==> src/rtl/lif_sched_pkg.sv <==
// Shared types and helpers for the LIF timestep scheduler: FSM state encoding,
// per-neuron visit length and a one-hot decoder.
package lif_sched_pkg;

  typedef enum logic [2:0] {
    S_IDLE,
    S_FETCH,
    S_ENABLE,
    S_SETTLE,
    S_CAPTURE,
    S_DONE
  } state_e;

  localparam int DEFAULT_EN_CYCLES = 2;
  localparam int DEFAULT_SETTLE    = 1;

  // One visit = FETCH + EN_CYCLES enable cycles + SETTLE wait cycles + CAPTURE.
  function automatic int visit_len(input int en_cycles, input int settle);
    return en_cycles + settle + 2;
  endfunction

  localparam int VISIT_LEN = visit_len(DEFAULT_EN_CYCLES, DEFAULT_SETTLE);

  function automatic logic [63:0] onehot(input int unsigned idx, input int unsigned n);
    logic [63:0] v;
    v = '0;
    if (idx < n && idx < 64) v = 64'(1) << idx;
    return v;
  endfunction

endpackage

==> src/rtl/lif_timestep_scheduler.sv <==
// Sweeps one SNN timestep across a layer of LIF neurons sharing a single weight
// memory port: latch inputs, visit each neuron in turn, publish the spike vector.
module lif_timestep_scheduler
  import lif_sched_pkg::*;
#(
  parameter int N_NEURONS = 4,
  parameter int M         = 8,
  parameter int EN_CYCLES = 2,
  parameter int SETTLE    = 1,
  parameter int TS_W      = 8,
  parameter int IDX_W     = $clog2(N_NEURONS)
) (
  input  logic                 clk,
  input  logic                 reset,
  input  logic                 start,
  input  logic [M-1:0]         input_spikes,
  input  logic [N_NEURONS-1:0] neuron_spike,
  output logic [M-1:0]         in_spikes_q,
  output logic [IDX_W-1:0]     wt_addr,
  output logic                 wt_rd,
  output logic [N_NEURONS-1:0] neuron_en,
  output logic                 busy,
  output logic                 done,
  output logic [N_NEURONS-1:0] spikes_out,
  output logic [TS_W-1:0]      timestep
);

  localparam int PH_MAX = (EN_CYCLES > SETTLE) ? EN_CYCLES : SETTLE;
  localparam int PH_W   = $clog2(PH_MAX + 1);
  localparam logic [PH_W-1:0]  EN_LOAD     = PH_W'(EN_CYCLES - 1);
  localparam logic [PH_W-1:0]  SETTLE_LOAD = PH_W'((SETTLE > 0) ? SETTLE - 1 : 0);
  localparam logic [IDX_W-1:0] LAST_IDX    = IDX_W'(N_NEURONS - 1);

  state_e               state_q, state_d;
  logic [IDX_W-1:0]     idx_q, idx_d;
  logic [PH_W-1:0]      phase_q, phase_d;
  logic [M-1:0]         in_spikes_d;
  logic [N_NEURONS-1:0] spike_vec_q, spike_vec_d;
  logic [N_NEURONS-1:0] spikes_out_q, spikes_out_d;
  logic [TS_W-1:0]      timestep_q, timestep_d;
  logic [IDX_W-1:0]     wt_addr_q, wt_addr_d;
  logic                 wt_rd_q, wt_rd_d;
  logic [N_NEURONS-1:0] neuron_en_q, neuron_en_d;
  logic                 busy_q, busy_d;
  logic                 done_q, done_d;

  // Outputs are computed from the next state so every port comes straight off a flop.
  always_comb begin
    state_d      = state_q;
    idx_d        = idx_q;
    phase_d      = phase_q;
    in_spikes_d  = in_spikes_q;
    spike_vec_d  = spike_vec_q;
    spikes_out_d = spikes_out_q;
    timestep_d   = timestep_q;

    case (state_q)
      S_IDLE: begin
        if (start) begin
          in_spikes_d = input_spikes;
          spike_vec_d = '0;
          idx_d       = '0;
          state_d     = S_FETCH;
        end
      end
      S_FETCH: begin
        phase_d = EN_LOAD;
        state_d = S_ENABLE;
      end
      S_ENABLE: begin
        if (phase_q != '0) begin
          phase_d = phase_q - PH_W'(1);
        end else if (SETTLE == 0) begin
          state_d = S_CAPTURE;
        end else begin
          phase_d = SETTLE_LOAD;
          state_d = S_SETTLE;
        end
      end
      S_SETTLE: begin
        if (phase_q != '0) phase_d = phase_q - PH_W'(1);
        else               state_d = S_CAPTURE;
      end
      S_CAPTURE: begin
        spike_vec_d[idx_q] = neuron_spike[idx_q];
        if (idx_q == LAST_IDX) begin
          state_d = S_DONE;
        end else begin
          idx_d   = idx_q + IDX_W'(1);
          state_d = S_FETCH;
        end
      end
      S_DONE:  state_d = S_IDLE;
      default: state_d = S_IDLE;
    endcase

    // Publish on the edge into DONE so spikes_out and timestep line up with the done pulse.
    if (state_d == S_DONE) begin
      spikes_out_d = spike_vec_d;
      timestep_d   = timestep_q + TS_W'(1);
    end

    wt_addr_d   = idx_d;
    wt_rd_d     = (state_d == S_FETCH) || (state_d == S_ENABLE);
    neuron_en_d = (state_d == S_ENABLE) ? N_NEURONS'(onehot(32'(idx_d), N_NEURONS)) : '0;
    busy_d      = (state_d != S_IDLE);
    done_d      = (state_d == S_DONE);
  end

  always_ff @(posedge clk) begin
    if (reset) begin
      state_q      <= S_IDLE;
      idx_q        <= '0;
      phase_q      <= '0;
      in_spikes_q  <= '0;
      spike_vec_q  <= '0;
      spikes_out_q <= '0;
      timestep_q   <= '0;
      wt_addr_q    <= '0;
      wt_rd_q      <= 1'b0;
      neuron_en_q  <= '0;
      busy_q       <= 1'b0;
      done_q       <= 1'b0;
    end else begin
      state_q      <= state_d;
      idx_q        <= idx_d;
      phase_q      <= phase_d;
      in_spikes_q  <= in_spikes_d;
      spike_vec_q  <= spike_vec_d;
      spikes_out_q <= spikes_out_d;
      timestep_q   <= timestep_d;
      wt_addr_q    <= wt_addr_d;
      wt_rd_q      <= wt_rd_d;
      neuron_en_q  <= neuron_en_d;
      busy_q       <= busy_d;
      done_q       <= done_d;
    end
  end

  assign wt_addr    = wt_addr_q;
  assign wt_rd      = wt_rd_q;
  assign neuron_en  = neuron_en_q;
  assign busy       = busy_q;
  assign done       = done_q;
  assign spikes_out = spikes_out_q;
  assign timestep   = timestep_q;

endmodule
==> config.mk <==
export PLATFORM = asap7
export DESIGN_NAME = lif_timestep_scheduler
export DESIGN_NICKNAME = d
export VERILOG_FILES = /design/src/rtl/lif_sched_pkg.sv /design/src/rtl/lif_timestep_scheduler.sv
export SDC_FILE = /design/constraint.sdc
export NUM_CORES = 1
export LEC_CHECK = 0
export ABC_AREA = 1
export BUFFER_PORTS_ARGS = -buffer_cell BUFx2_ASAP7_75t_R
export CORE_ASPECT_RATIO = 1.5
export CORE_MARGIN = 1.5
export CORE_UTILIZATION = 41
export CORNER = BC
export DETAILED_ROUTE_END_ITERATION = 8
export GPL_ROUTABILITY_DRIVEN = 0
export PLACE_DENSITY = 0.62
export SLEW_MARGIN = 20
export SYNTH_ARGS = -nofsm -noshare
export SYNTH_HDL_FRONTEND = slang
export SYNTH_SLANG_ARGS = --single-unit
==> constraint.sdc <==
# times in ps, capacitances in fF
create_clock -name clk -period 395 [get_ports clk]
set_input_delay 59.25 -clock clk [delete_from_list [all_inputs] [get_ports clk]]
set_output_delay 59.25 -clock clk [all_outputs]
set_load 2 [all_outputs]
==> reports/qor.tcl, run 1 <==
set qor(status) {finished, final reports clean}
set qor(placement.cell_area_um2) 29.2
set qor(setup.worst_path.class) {reg -> reg}
set qor(worstSetupEndpointType) {flip-flop}
set qor(ys_seq_area_share_pct) 43.6
set qor(yosys.area_share.adder_pct) 0
set qor(post_cts_hold_buffer_count) 0
set qor(ioPinCount) 44
set qor(critical_path_peak_fanout) 11
set qor(synthSimpleGateAreaFrac_pct) 28.9
set qor(setup_repair_after_global_routing_missed_its_margin) {no}
set qor(worst-endpoint-required_ps) 425
set qor(die_h_um) 12.5
set qor(worst_clock_skew_ps) 2.49
set qor(ys_types) 27
set qor(post_synth_main_area_contributors) {DFFHQNx1_ASAP7_75t_R 44%, INVx1_ASAP7_75t_R 7.4%, NOR2x1_ASAP7_75t_R 7.4%}
set qor(start_util_pct) 42.7
set qor(portBuffers) 43
set qor(final_hold_viol_count) 0
set qor(routed_wl_um) 410
set qor(path_clk_slew_ps) 24
set qor(drc_errors) 0
set qor(tritoncts.num_buffers) 5
set qor(fraction_of_registers_with_async_set_or_reset_after_synthesis_pct) 0
set qor(postLayoutCoreUtil_pct) 51.4
set qor(grt_pass1_vias) 1589
set qor(vias) 1540
set qor(hold_slack_ps) 39.1
set qor(post_synth_xor_area_fraction_pct) 0.648
set qor(antenna_cells) 0
set qor(critPathLaunchType) {flip-flop}
set qor(cts_post_setup_buffers_inserted) 0
set qor(place.detailed.hpwl_um) 329
set qor(synth_comb_area_leader) {simple AND/OR/NAND/NOR gates}
set qor(final_net_count) 252
set qor(cts_htree_levels) 2
set qor(insertion_delay_ps) 37
set qor(clock_path_buffers) 2
set qor(syn_area_um2) 24.8
set qor(totalNegativeSetupSlack_ps) 0
set qor(min_period_ps) 215
set qor(grt_first_pass_wirelength_um) 691
set qor(placement_rows) 34
set qor(final_cell_area_um2) 29.8
set qor(slew_viol_final) 0
set qor(synthDominantAreaCellType) {DFFHQNx1_ASAP7_75t_R}
set qor(setup_viol) 0
set qor(max_clock_freq_ghz) 4.66
set qor(max_cap_violations) 0
set qor(synth_compound_area_share_pct) 16.1
set qor(yosys_warnings) 1
set qor(timing.final.crit_share_pct) 54.4
set qor(ir_worst_vdd_mv) 1.74
set qor(synth_largest_type_area_fraction_pct) 43.6
set qor(detail-route-antenna-nets) 0
set qor(core_region_area_um2) 58.0
set qor(clk_root_buffer_cell) {BUFx2_ASAP7_75t_R}
set qor(area_delta_synth_final_pct) 20.3
set qor(synth.ff_latch_count) 37
set qor(syn-mean-instance-area_um2) 0.129
set qor(die_area_um2) 117
set qor(final_cells) 305
set qor(clock_sinks) 37
set qor(pwr_density_cell_mw_per_mm2) 9650
set qor(post_route_cells_drive_above_1_share_pct) 35.0
set qor(p_leak_nw) 17.1
set qor(hp-class) {in -> reg}
set qor(grtUsageTotal_pct) 4.65
set qor(globalRouteOverflowTotal) 0
set qor(drt-pass1-iter-count) 2
set qor(route.detailed.wl_per_inst_um) 1.34
set qor(drt_iter0_markers) 18
set qor(worst_ep_arrival_time_ps) 244
set qor(via_density_per_instance) 5.05
set qor(grt_start_max_net_pins) 19
set qor(maxSlewHeadroom_pct) 69.4
set qor(chipWidth_um) 9.34
set qor(worstMarginPinSlew_ps) 97.8
set qor(post_cts.resized_instances) 0
set qor(synth_cells) 192
set qor(fillers) 334
set qor(postSynth.topFlopCell) {DFFHQNx1_ASAP7_75t_R}
set qor(synth_fp_nets) 207
set qor(tritoncts) {done}
set qor(placed_cells_incl_taps) 298
[registers in the layout, indices dropped and copies added, names as in the netlist]
name and flops:
in_spikes_q 8, done 1, timestep 8, neuron_en 4, busy 1, wt_addr 2, spike_vec_q 3, state_q 3
spikes_out 4, phase_q 2, wt_rd 1
[synth_stat cells (all sizes together) (2+ instances only)]
cell type / number
DFFHQN: 37
OR4: 2
AOI21: 6
OA211: 9
NOR2: 25
INV: 43
NAND2: 25
BUF: 5
OAI21: 5
AND2: 5
AND3: 6
AO21: 10
OA21: 3
NAND3: 6
[power breakdown]
| part | internal, mW | leakage [nW] | switching [mW] |
|---|---|---|---|
| sequential | 0.153 | 6.05 | 0.00655 |
| combinational | 0.0248 | 10.7 | 0.0321 |
| clock | 0.0264 | 0.348 | 0.0445 |
[worst paths after layout]
path                            cells after the start  slack (ps)       startpoint        endpoint
worst min register to register                      1          44      timestep[3]     timestep[3]
worst min-delay path                                2          39  input_spikes[7]  in_spikes_q[7]
worst max register to register                      7         180       state_q[0]     timestep[7]
worst max-delay path                                7         180       state_q[0]     timestep[7]
[cells in the final DEF, fill, tap and decap left out, drive strengths merged]
cell type and instances:
NAND3 6, AO21 10, OR2 1, BUF 50
OAI21 5, XOR2 1, AOI21 6, NOR2 25
AOI211 1, AOI22 1, OA211 9, OA22 1
NAND2 25, OR4 2, INV 43, DFFHQN 37
AND2 5, AND3 6, OA21 3
[routing by layer]
layer  GRT usage (%)  part of all wire [%]  routed length (um)  vias to the layer above
M1                 -                     -                   -                      680
M2              8.92                    38                 155                      775
M3              9.12                    47                 194                       55
M4              2.29                   7.1                  29                       30
M5              2.55                   7.6                  31                        0
M6                 0                     0                   0                        0
M7                 0                     0                   0                        -
[stage by stage]
step	setup slack, ps	total power, mW
after CTS	181	0.290
after detailed placement	179	0.223
after global routing	170	0.296
after floorplan	215	0.210
final	180	0.287
after global placement	182	0.223
[area by class of cell]
cell class | count | area (um^2) | share of cell area [%]
Multi-Input combinational cell | 107 | 11.3 | 37.9
Clock buffer | 7 | 0.554 | 1.86
Sequential cell | 37 | 10.8 | 36.2
Timing Repair Buffer | 43 | 3.13 | 10.5
Inverter | 43 | 2.03 | 6.80
Tap cell | 68 | 1.98 | 6.66
[worst max-delay path, stage by stage (launching register included)]
cell,delay (ps)
DFFHQNx1_ASAP7_75t_R,55
NAND2x2_ASAP7_75t_R,25
NOR2x2_ASAP7_75t_R,19
NAND2x2_ASAP7_75t_R,38
NOR2x2_ASAP7_75t_R,22
NAND3x1_ASAP7_75t_R,21
OAI21x1_ASAP7_75t_R,13
NOR2x2_ASAP7_75t_R,9
[logic make-up after synthesis]
logic type / Yosys count
compound gates: 36
xor+xnor: 1
buf+inv: 48
flops: 37
simple gates: 70
Power figures use the tool's default switching activity.
==> run 2, diff against run 1 <==
==> constraint.sdc (replaced) <==
# times in ps, capacitances in fF
create_clock -name clk -period 220 [get_ports clk]
set_input_delay 33 -clock clk [delete_from_list [all_inputs] [get_ports clk]]
set_output_delay 33 -clock clk [all_outputs]
set_load 2 [all_outputs]
==> run 2 against run 1 <==
Compared with the run above: clock power increased by 88%; critical path type unchanged; largest power group unchanged; critical endpoint is now timestep[2]; die area unchanged; non-clock buffer count increased by 2.
==> reports/qor.tcl, run 2 (synthesis results as in run 1) <==
set qor(die_h_um) 12.5 ;# unchanged
set qor(tritoncts.num_buffers) 5 ;# unchanged
set qor(layout.cells.most_common_list) {49 x BUFx2_ASAP7_75t_R, 42 x INVx1_ASAP7_75t_R, 37 x DFFHQNx1_ASAP7_75t_R}
set qor(path_clk_slew_ps) 25 ;# about the same
set qor(totalNegativeSetupSlack_ps) 0 ;# unchanged
set qor(reg2reg_to) {timestep[2]}
set qor(grt_first_pass_wirelength_um) 695 ;# +0.58%
set qor(antenna_cells) 0 ;# unchanged
set qor(worst_clock_skew_ps) 3.35 ;# +0.862 ps
set qor(slew_viol_final) 0 ;# unchanged
set qor(post_cts_hold_buffer_count) 0 ;# unchanged
set qor(critPathLaunchType) {flip-flop}
set qor(place.detailed.hpwl_um) 332 ;# +1.1%
set qor(final_cell_area_um2) 30.1 ;# +1.0%
set qor(hold_slack_ps) 12.4 ;# -26.7 ps
set qor(maxSlewHeadroom_pct) 70.4 ;# +0.91 points
set qor(min_period_ps) 195 ;# -19.7 ps
set qor(chipWidth_um) 9.34 ;# unchanged
set qor(cts_htree_levels) 2 ;# unchanged
set qor(clock_path_buffers) 2 ;# unchanged
set qor(clk_root_buffer_cell) {BUFx2_ASAP7_75t_R}
set qor(power.combinational.fraction_pct) 19.6 ;# -0.2 points
set qor(clockPowerShare_pct) 25.5 ;# +0.8 points
set qor(worstSetupEndpointType) {flip-flop}
set qor(fillers) 306 ;# -8.4%
set qor(grt_start_max_net_pins) 19 ;# unchanged
set qor(status) {finished, final reports clean}
set qor(clock_sinks) 37 ;# unchanged
set qor(layout_commonest_cell) {BUFx2_ASAP7_75t_R}
set qor(ioPinCount) 44 ;# unchanged
set qor(proportion_of_total_power_due_to_net_switching_pct) 29.2 ;# +0.29 points
set qor(drt-pass1-iter-count) 2 ;# unchanged
set qor(placement.cell_area_um2) 29.5 ;# +0.80%
set qor(die_area_um2) 117 ;# unchanged
set qor(max_clock_freq_ghz) 5.13 ;# +10%
set qor(pwr_density_cell_mw_per_mm2) 17400 ;# +80%
set qor(critical_path_peak_fanout) 8 ;# -3
set qor(setup.worst_path.class) {reg -> reg}
set qor(core_region_area_um2) 58.0 ;# unchanged
set qor(drc_errors) 0 ;# unchanged
set qor(placed_cells_incl_taps) 300 ;# +0.67%
set qor(hp-class) {in -> reg}
set qor(tritoncts) {done}
set qor(max_cap_violations) 0 ;# unchanged
set qor(timing.final.crit_share_pct) 88.6 ;# +34 points
set qor(worstMarginPinSlew_ps) 94.8 ;# -2.93 ps
set qor(final_net_count) 254 ;# +0.79%
set qor(drt_iter0_markers) 18 ;# unchanged
set qor(final_cells) 308 ;# +0.98%
set qor(worst-endpoint-required_ps) 251 ;# -174 ps
set qor(area_delta_synth_final_pct) 21.6
set qor(cellInternalPower_mw) 0.370 ;# +81%
set qor(routed_wl_um) 406 ;# -0.98%
set qor(cts_post_setup_buffers_inserted) 0 ;# unchanged
set qor(final_hold_viol_count) 0 ;# unchanged
set qor(start_util_pct) 42.7 ;# unchanged
set qor(route.detailed.wl_per_inst_um) 1.32 ;# -1.9%
set qor(rr_worst_depth) 7 ;# unchanged
set qor(grtUsageTotal_pct) 4.66 ;# +0.013 points
set qor(insertion_delay_ps) 38 ;# about the same
set qor(ir_worst_vdd_mv) 3.05 ;# +75%
set qor(setup_viol) 0 ;# unchanged
set qor(total_power_mw) 0.522 ;# +82%
set qor(hold_end) {in_spikes_q[7]}
set qor(globalRouteOverflowTotal) 0 ;# unchanged
set qor(rrSetupSlack_ps) 25 ;# -155 ps
set qor(portBuffers) 43 ;# unchanged
set qor(via_density_per_instance) 4.99 ;# -1.2%
set qor(setup_repair_after_global_routing_missed_its_margin) {no}
set qor(grt_pass1_vias) 1608 ;# +1.2%
set qor(placement_rows) 34 ;# unchanged
set qor(post_route_cells_drive_above_1_share_pct) 35.8 ;# +0.81 points
set qor(detail-route-antenna-nets) 0 ;# unchanged
set qor(routedLengthm2_um) 141 ;# -9.0%
set qor(cells_on_worst_hold_path) 2 ;# unchanged
set qor(switching_power_mw) 0.153 ;# +84%
set qor(post_cts.resized_instances) 0 ;# unchanged
set qor(worst_ep_arrival_time_ps) 226 ;# -19 ps
set qor(share_seq_of_total_power_pct) 54.9 ;# -0.7 points
set qor(p_leak_nw) 17.5 ;# +2.5%
set qor(m4_wirelength_um) 30 ;# +3.4%
set qor(hp-start) {input_spikes[7]}
set qor(routed-wl-m3_um) 202 ;# +4.1%
set qor(vias) 1537 ;# -0.19%
set qor(crit-reg2reg-launch) {state_q[0]}
==> run 2: cell types whose count changed in the layout (fill, tap and decap cells not counted), sizes merged <==
cell  change
BUF       +2
INV       +1
==> run 2: worst max-delay path: stages, from the launching register on <==
cell                  delay, ps
DFFHQNx1_ASAP7_75t_R         55
NAND2x2_ASAP7_75t_R          25
NOR2x2_ASAP7_75t_R           19
NAND2x2_ASAP7_75t_R          22
BUFx6f_ASAP7_75t_R           21
INVx11_ASAP7_75t_R            8
NAND3x1_ASAP7_75t_R          12
AND3x2_ASAP7_75t_R           22
==> run 2: worst max-delay path by stage <==
stage,from,to,slack [ps],cells past startpoint
6_report,state_q[0],timestep[2],25,7
5_1_grt,state_q[0],timestep[2],18,7
4_1_cts,state_q[0],timestep[2],24,7
3_5_place_dp,state_q[0],timestep[2],23,7
3_3_place_gp,state_q[0],timestep[2],24,7
2_1_floorplan,state_q[0],timestep[2],40,7
==> run 2: layout make-up <==
| type | instances | area [um^2] | area share [%] |
|---|---|---|---|
| flip-flops and latches | 37 | 10.8 | 35.9 |
| inverters | 43 | 2.03 | 6.73 |
| well taps | 68 | 1.98 | 6.59 |
| multi-input cells | 107 | 11.3 | 37.5 |
| repair buffers | 45 | 3.37 | 11.2 |
| clock buffers | 7 | 0.554 | 1.84 |
| clock inverters | 1 | 0.0729 | 0.242 |
==> run 2: routing by layer <==
layer / global-route usage [%] / part of all wire, % / vias to the layer above
M1: - / - / 685
M2: 8.52 / 35 / 760
M3: 9.44 / 50 / 63
M4: 2.36 / 7.4 / 29
M5: 2.58 / 7.9 / 0
M6: 0 / 0 / 0
M7: 0 / 0 / -
==> run 2: power groups by stage <==
stage | combinational (mW) | clock (mW) | sequential, mW
finish | 0.102 | 0.133 | 0.287
global route | 0.108 | 0.144 | 0.288
CTS | 0.104 | 0.136 | 0.287
detailed placement | 0.103 | 0 | 0.297
global placement | 0.104 | 0 | 0.297
floorplan | 0.0816 | 0 | 0.296
==> run 2: stage by stage <==
step           worst slack, ps  util (%)
2_1_floorplan             39.6         -
3_3_place_gp              23.8      50.8
3_5_place_dp              22.9      50.8
4_1_cts                   24.3      51.9
5_1_grt                   17.9      51.9
6_report                  25.0      51.9
==> run 3, diff against run 2 <==
--- a/config.mk
+++ b/config.mk
@@ -6,14 +6,15 @@
 export NUM_CORES = 1
 export LEC_CHECK = 0
 export ABC_AREA = 1
+export ABC_CLOCK_PERIOD_IN_PS = 165
 export BUFFER_PORTS_ARGS = -buffer_cell BUFx2_ASAP7_75t_R
 export CORE_ASPECT_RATIO = 1.5
-export CORE_MARGIN = 1.5
+export CORE_MARGIN = 1
 export CORE_UTILIZATION = 41
 export CORNER = BC
 export DETAILED_ROUTE_END_ITERATION = 8
 export GPL_ROUTABILITY_DRIVEN = 0
-export PLACE_DENSITY = 0.62
+export PLACE_DENSITY = 0.65
 export SLEW_MARGIN = 20
 export SYNTH_ARGS = -nofsm -noshare
 export SYNTH_HDL_FRONTEND = slang
==> constraint.sdc (replaced) <==
# times in ps, capacitances in fF
create_clock -name clk -period 165 [get_ports clk]
set_input_delay 24.75 -clock clk [delete_from_list [all_inputs] [get_ports clk]]
set_output_delay 24.75 -clock clk [all_outputs]
set_load 2 [all_outputs]
==> run 3 against run 2 <==
Compared with the run above: die area is 18% lower; via count increased by 6.7%; cell count is 5.2% higher; cell area rose by 5.8%; core utilization up 3.0 points; register-to-register slack got worse by 23 ps.
==> reports/qor.tcl, run 3 (synthesis results as in run 1) <==
set qor(cpPeakStageDelay_ps) 50 ;# -5 ps
set qor(placement_rows) 34 ;# unchanged
set qor(worstSetupEndpointType) {flip-flop}
set qor(maxSlewHeadroom_pct) 72.1 ;# +1.7 points
set qor(min_period_ps) 163 ;# -31.7 ps
set qor(portBuffers) 43 ;# unchanged
set qor(critical_path_peak_fanout) 7 ;# -1
set qor(vias) 1640 ;# +6.7%
set qor(clock_sinks) 37 ;# unchanged
set qor(drt_iter0_markers) 40 ;# +22
set qor(hp-start) {input_spikes[7]}
set qor(clk_root_buffer_cell) {BUFx2_ASAP7_75t_R}
set qor(drc_errors) 0 ;# unchanged
set qor(post_route_cells_drive_above_1_share_pct) 41.8 ;# +6.0 points
set qor(chipWidth_um) 8.34 ;# -11%
set qor(critPathLaunchType) {flip-flop}
set qor(detail-route-antenna-nets) 0 ;# unchanged
set qor(final_cells) 324 ;# +5.2%
set qor(max_cap_violations) 0 ;# unchanged
set qor(grt_start_max_net_pins) 18 ;# -1
set qor(setup_repair_after_global_routing_missed_its_margin) {yes}
set qor(status) {finished, final reports clean}
set qor(hp-class) {in -> reg}
set qor(timing.final.crit_share_pct) 99.0 ;# +10 points
set qor(final_cell_area_um2) 31.8 ;# +5.8%
set qor(gr-usage-m2_pct) 10.3 ;# +1.8 points
set qor(postLayoutSetupSlackWorst_ps) 1.73 ;# -23.3 ps
set qor(die_h_um) 11.5 ;# -8.0%
set qor(globalRouteOverflowTotal) 0 ;# unchanged
set qor(worst_ep_arrival_time_ps) 195 ;# -31 ps
set qor(setup.worst_path.class) {reg -> reg}
set qor(core_region_area_um2) 58.0 ;# unchanged
set qor(final_net_count) 270 ;# +6.3%
set qor(layout_commonest_cell) {BUFx2_ASAP7_75t_R}
set qor(routed-wl-m3_um) 208 ;# +3.0%
set qor(cts_htree_levels) 2 ;# unchanged
set qor(insertion_delay_ps) 39 ;# about the same
set qor(ioPinCount) 44 ;# unchanged
set qor(pwr_density_cell_mw_per_mm2) 22600 ;# +30%
set qor(ir_worst_vdd_mv) 4.71 ;# +55%
set qor(place.detailed.hpwl_um) 328 ;# -1.2%
set qor(timing.critical_path.from) {state_q[0]}
set qor(fillers) 326 ;# +6.5%
set qor(tritoncts.num_buffers) 5 ;# unchanged
set qor(final_hold_viol_count) 0 ;# unchanged
set qor(critical-path-slowest-cell) {DFFHQNx2_ASAP7_75t_R}
set qor(worstMarginPinSlew_ps) 89.4 ;# -5.49 ps
set qor(placed_cells_incl_taps) 316 ;# +5.3%
set qor(p_leak_nw) 19.7 ;# +12%
set qor(routed_wl_um) 405 ;# -0.25%
set qor(cpMostUsedCell) {NAND2x2_ASAP7_75t_R}
set qor(route.detailed.wl_per_inst_um) 1.25 ;# -5.2%
set qor(slew_viol_final) 0 ;# unchanged
set qor(timing.critical_path.buf_inv) 2 ;# unchanged
set qor(grt_pass1_vias) 1695 ;# +5.4%
set qor(drt-pass1-iter-count) 2 ;# unchanged
set qor(tritoncts) {done}
set qor(grtUsageTotal_pct) 5.77 ;# +1.1 points
set qor(die_area_um2) 96.1 ;# -18%
set qor(antenna_cells) 0 ;# unchanged
set qor(placement.cell_area_um2) 31.0 ;# +5.2%
set qor(worst-endpoint-required_ps) 197 ;# -54 ps
set qor(crit_family) {simple AND/OR/NAND/NOR gates}
set qor(groute.layer.m3.usage_pct) 12.2 ;# +2.8 points
set qor(worst_clock_skew_ps) 3.30 ;# -0.0484 ps
set qor(path_cells) {NAND2x2 -> NOR2x2 -> NAND2x2 -> BUFx6f -> INVx11 -> NAND3x2 -> AND3x2}
set qor(routedLengthm2_um) 143 ;# +1.4%
set qor(crit-reg2reg-launch) {state_q[0]}
set qor(max_clock_freq_ghz) 6.12 ;# +19%
set qor(clock_path_buffers) 2 ;# unchanged
set qor(via_density_per_instance) 5.06 ;# +1.4%
set qor(placement.setup.worst_slack_ps) -2.19 ;# -25.1 ps
set qor(m4_usage_in_global_routing_pct) 2.24 ;# -0.11 points
set qor(layout.cells.most_common_list) {49 x BUFx2_ASAP7_75t_R, 41 x INVx1_ASAP7_75t_R, 36 x DFFHQNx1_ASAP7_75t_R}
set qor(setup_viol) 0 ;# unchanged
set qor(grt_busiest_layer) {M3}
set qor(grt_first_pass_wirelength_um) 707 ;# +1.7%
set qor(start_util_pct) 42.7 ;# unchanged
set qor(area_delta_synth_final_pct) 28.6
set qor(m4_wirelength_um) 24 ;# -20%
set qor(path_clk_slew_ps) 27 ;# +3 ps
-- run 3: timing repair --
item	CTS	global route
resized for setup	0	3
hold buffers	0	0
setup endpoints to repair	2	11
pin swaps	1	7
setup buffers	0	0
-- run 3: metal layers --
layer | up-vias | part of all wire, %
M1 | 716 | -
M2 | 833 | 35
M3 | 59 | 51
M4 | 32 | 5.9
M5 | 0 | 6.9
M6 | 0 | 0
M7 | - | 0
-- run 3: worst paths after layout --
kind               endpoint  depth (start not counted)  slack, ps
max             timestep[2]                          7          2
min          in_spikes_q[7]                          2          3
max reg2reg     timestep[2]                          7          2
min reg2reg     timestep[3]                          1         43
-- run 3: layout make-up --
cell class / instances / area [um^2] / area share (%)
multi-input combinational: 107 / 11.5 / 36.1
clock inverter: 2 / 0.175 / 0.550
timing repair buffer: 61 / 4.88 / 15.3
clock buffer: 6 / 0.437 / 1.37
inverter: 43 / 2.04 / 6.41
tap: 68 / 1.98 / 6.23
sequential: 37 / 10.8 / 33.9
-- run 3: power breakdown --
group | total (mW) | internal, mW | switching, mW
Sequential | 0.380 | 0.367 | 0.0132
Combinational | 0.161 | 0.0775 | 0.0833
Clock | 0.178 | 0.0574 | 0.121
-- run 3: worst register-to-register path: stages, from the launching register on --
cell and delay [ps]:
DFFHQNx2_ASAP7_75t_R 50, NAND2x2_ASAP7_75t_R 17, NOR2x2_ASAP7_75t_R 13, NAND2x2_ASAP7_75t_R 17, BUFx6f_ASAP7_75t_R 19, INVx11_ASAP7_75t_R 8, NAND3x2_ASAP7_75t_R 11, AND3x2_ASAP7_75t_R 21
-- run 3: through the flow --
stage	TNS (ps)	total power, mW	utilization, %	hold WS [ps]
floorplan	-51.3	0.504	-	26.8
global placement	-0.0872	0.556	53.5	42.2
detailed placement	-2.85	0.556	53.5	42.2
CTS	0	0.726	54.5	1.63
global route	-31.5	0.744	54.9	0.119
finish	0	0.719	54.9	3.14
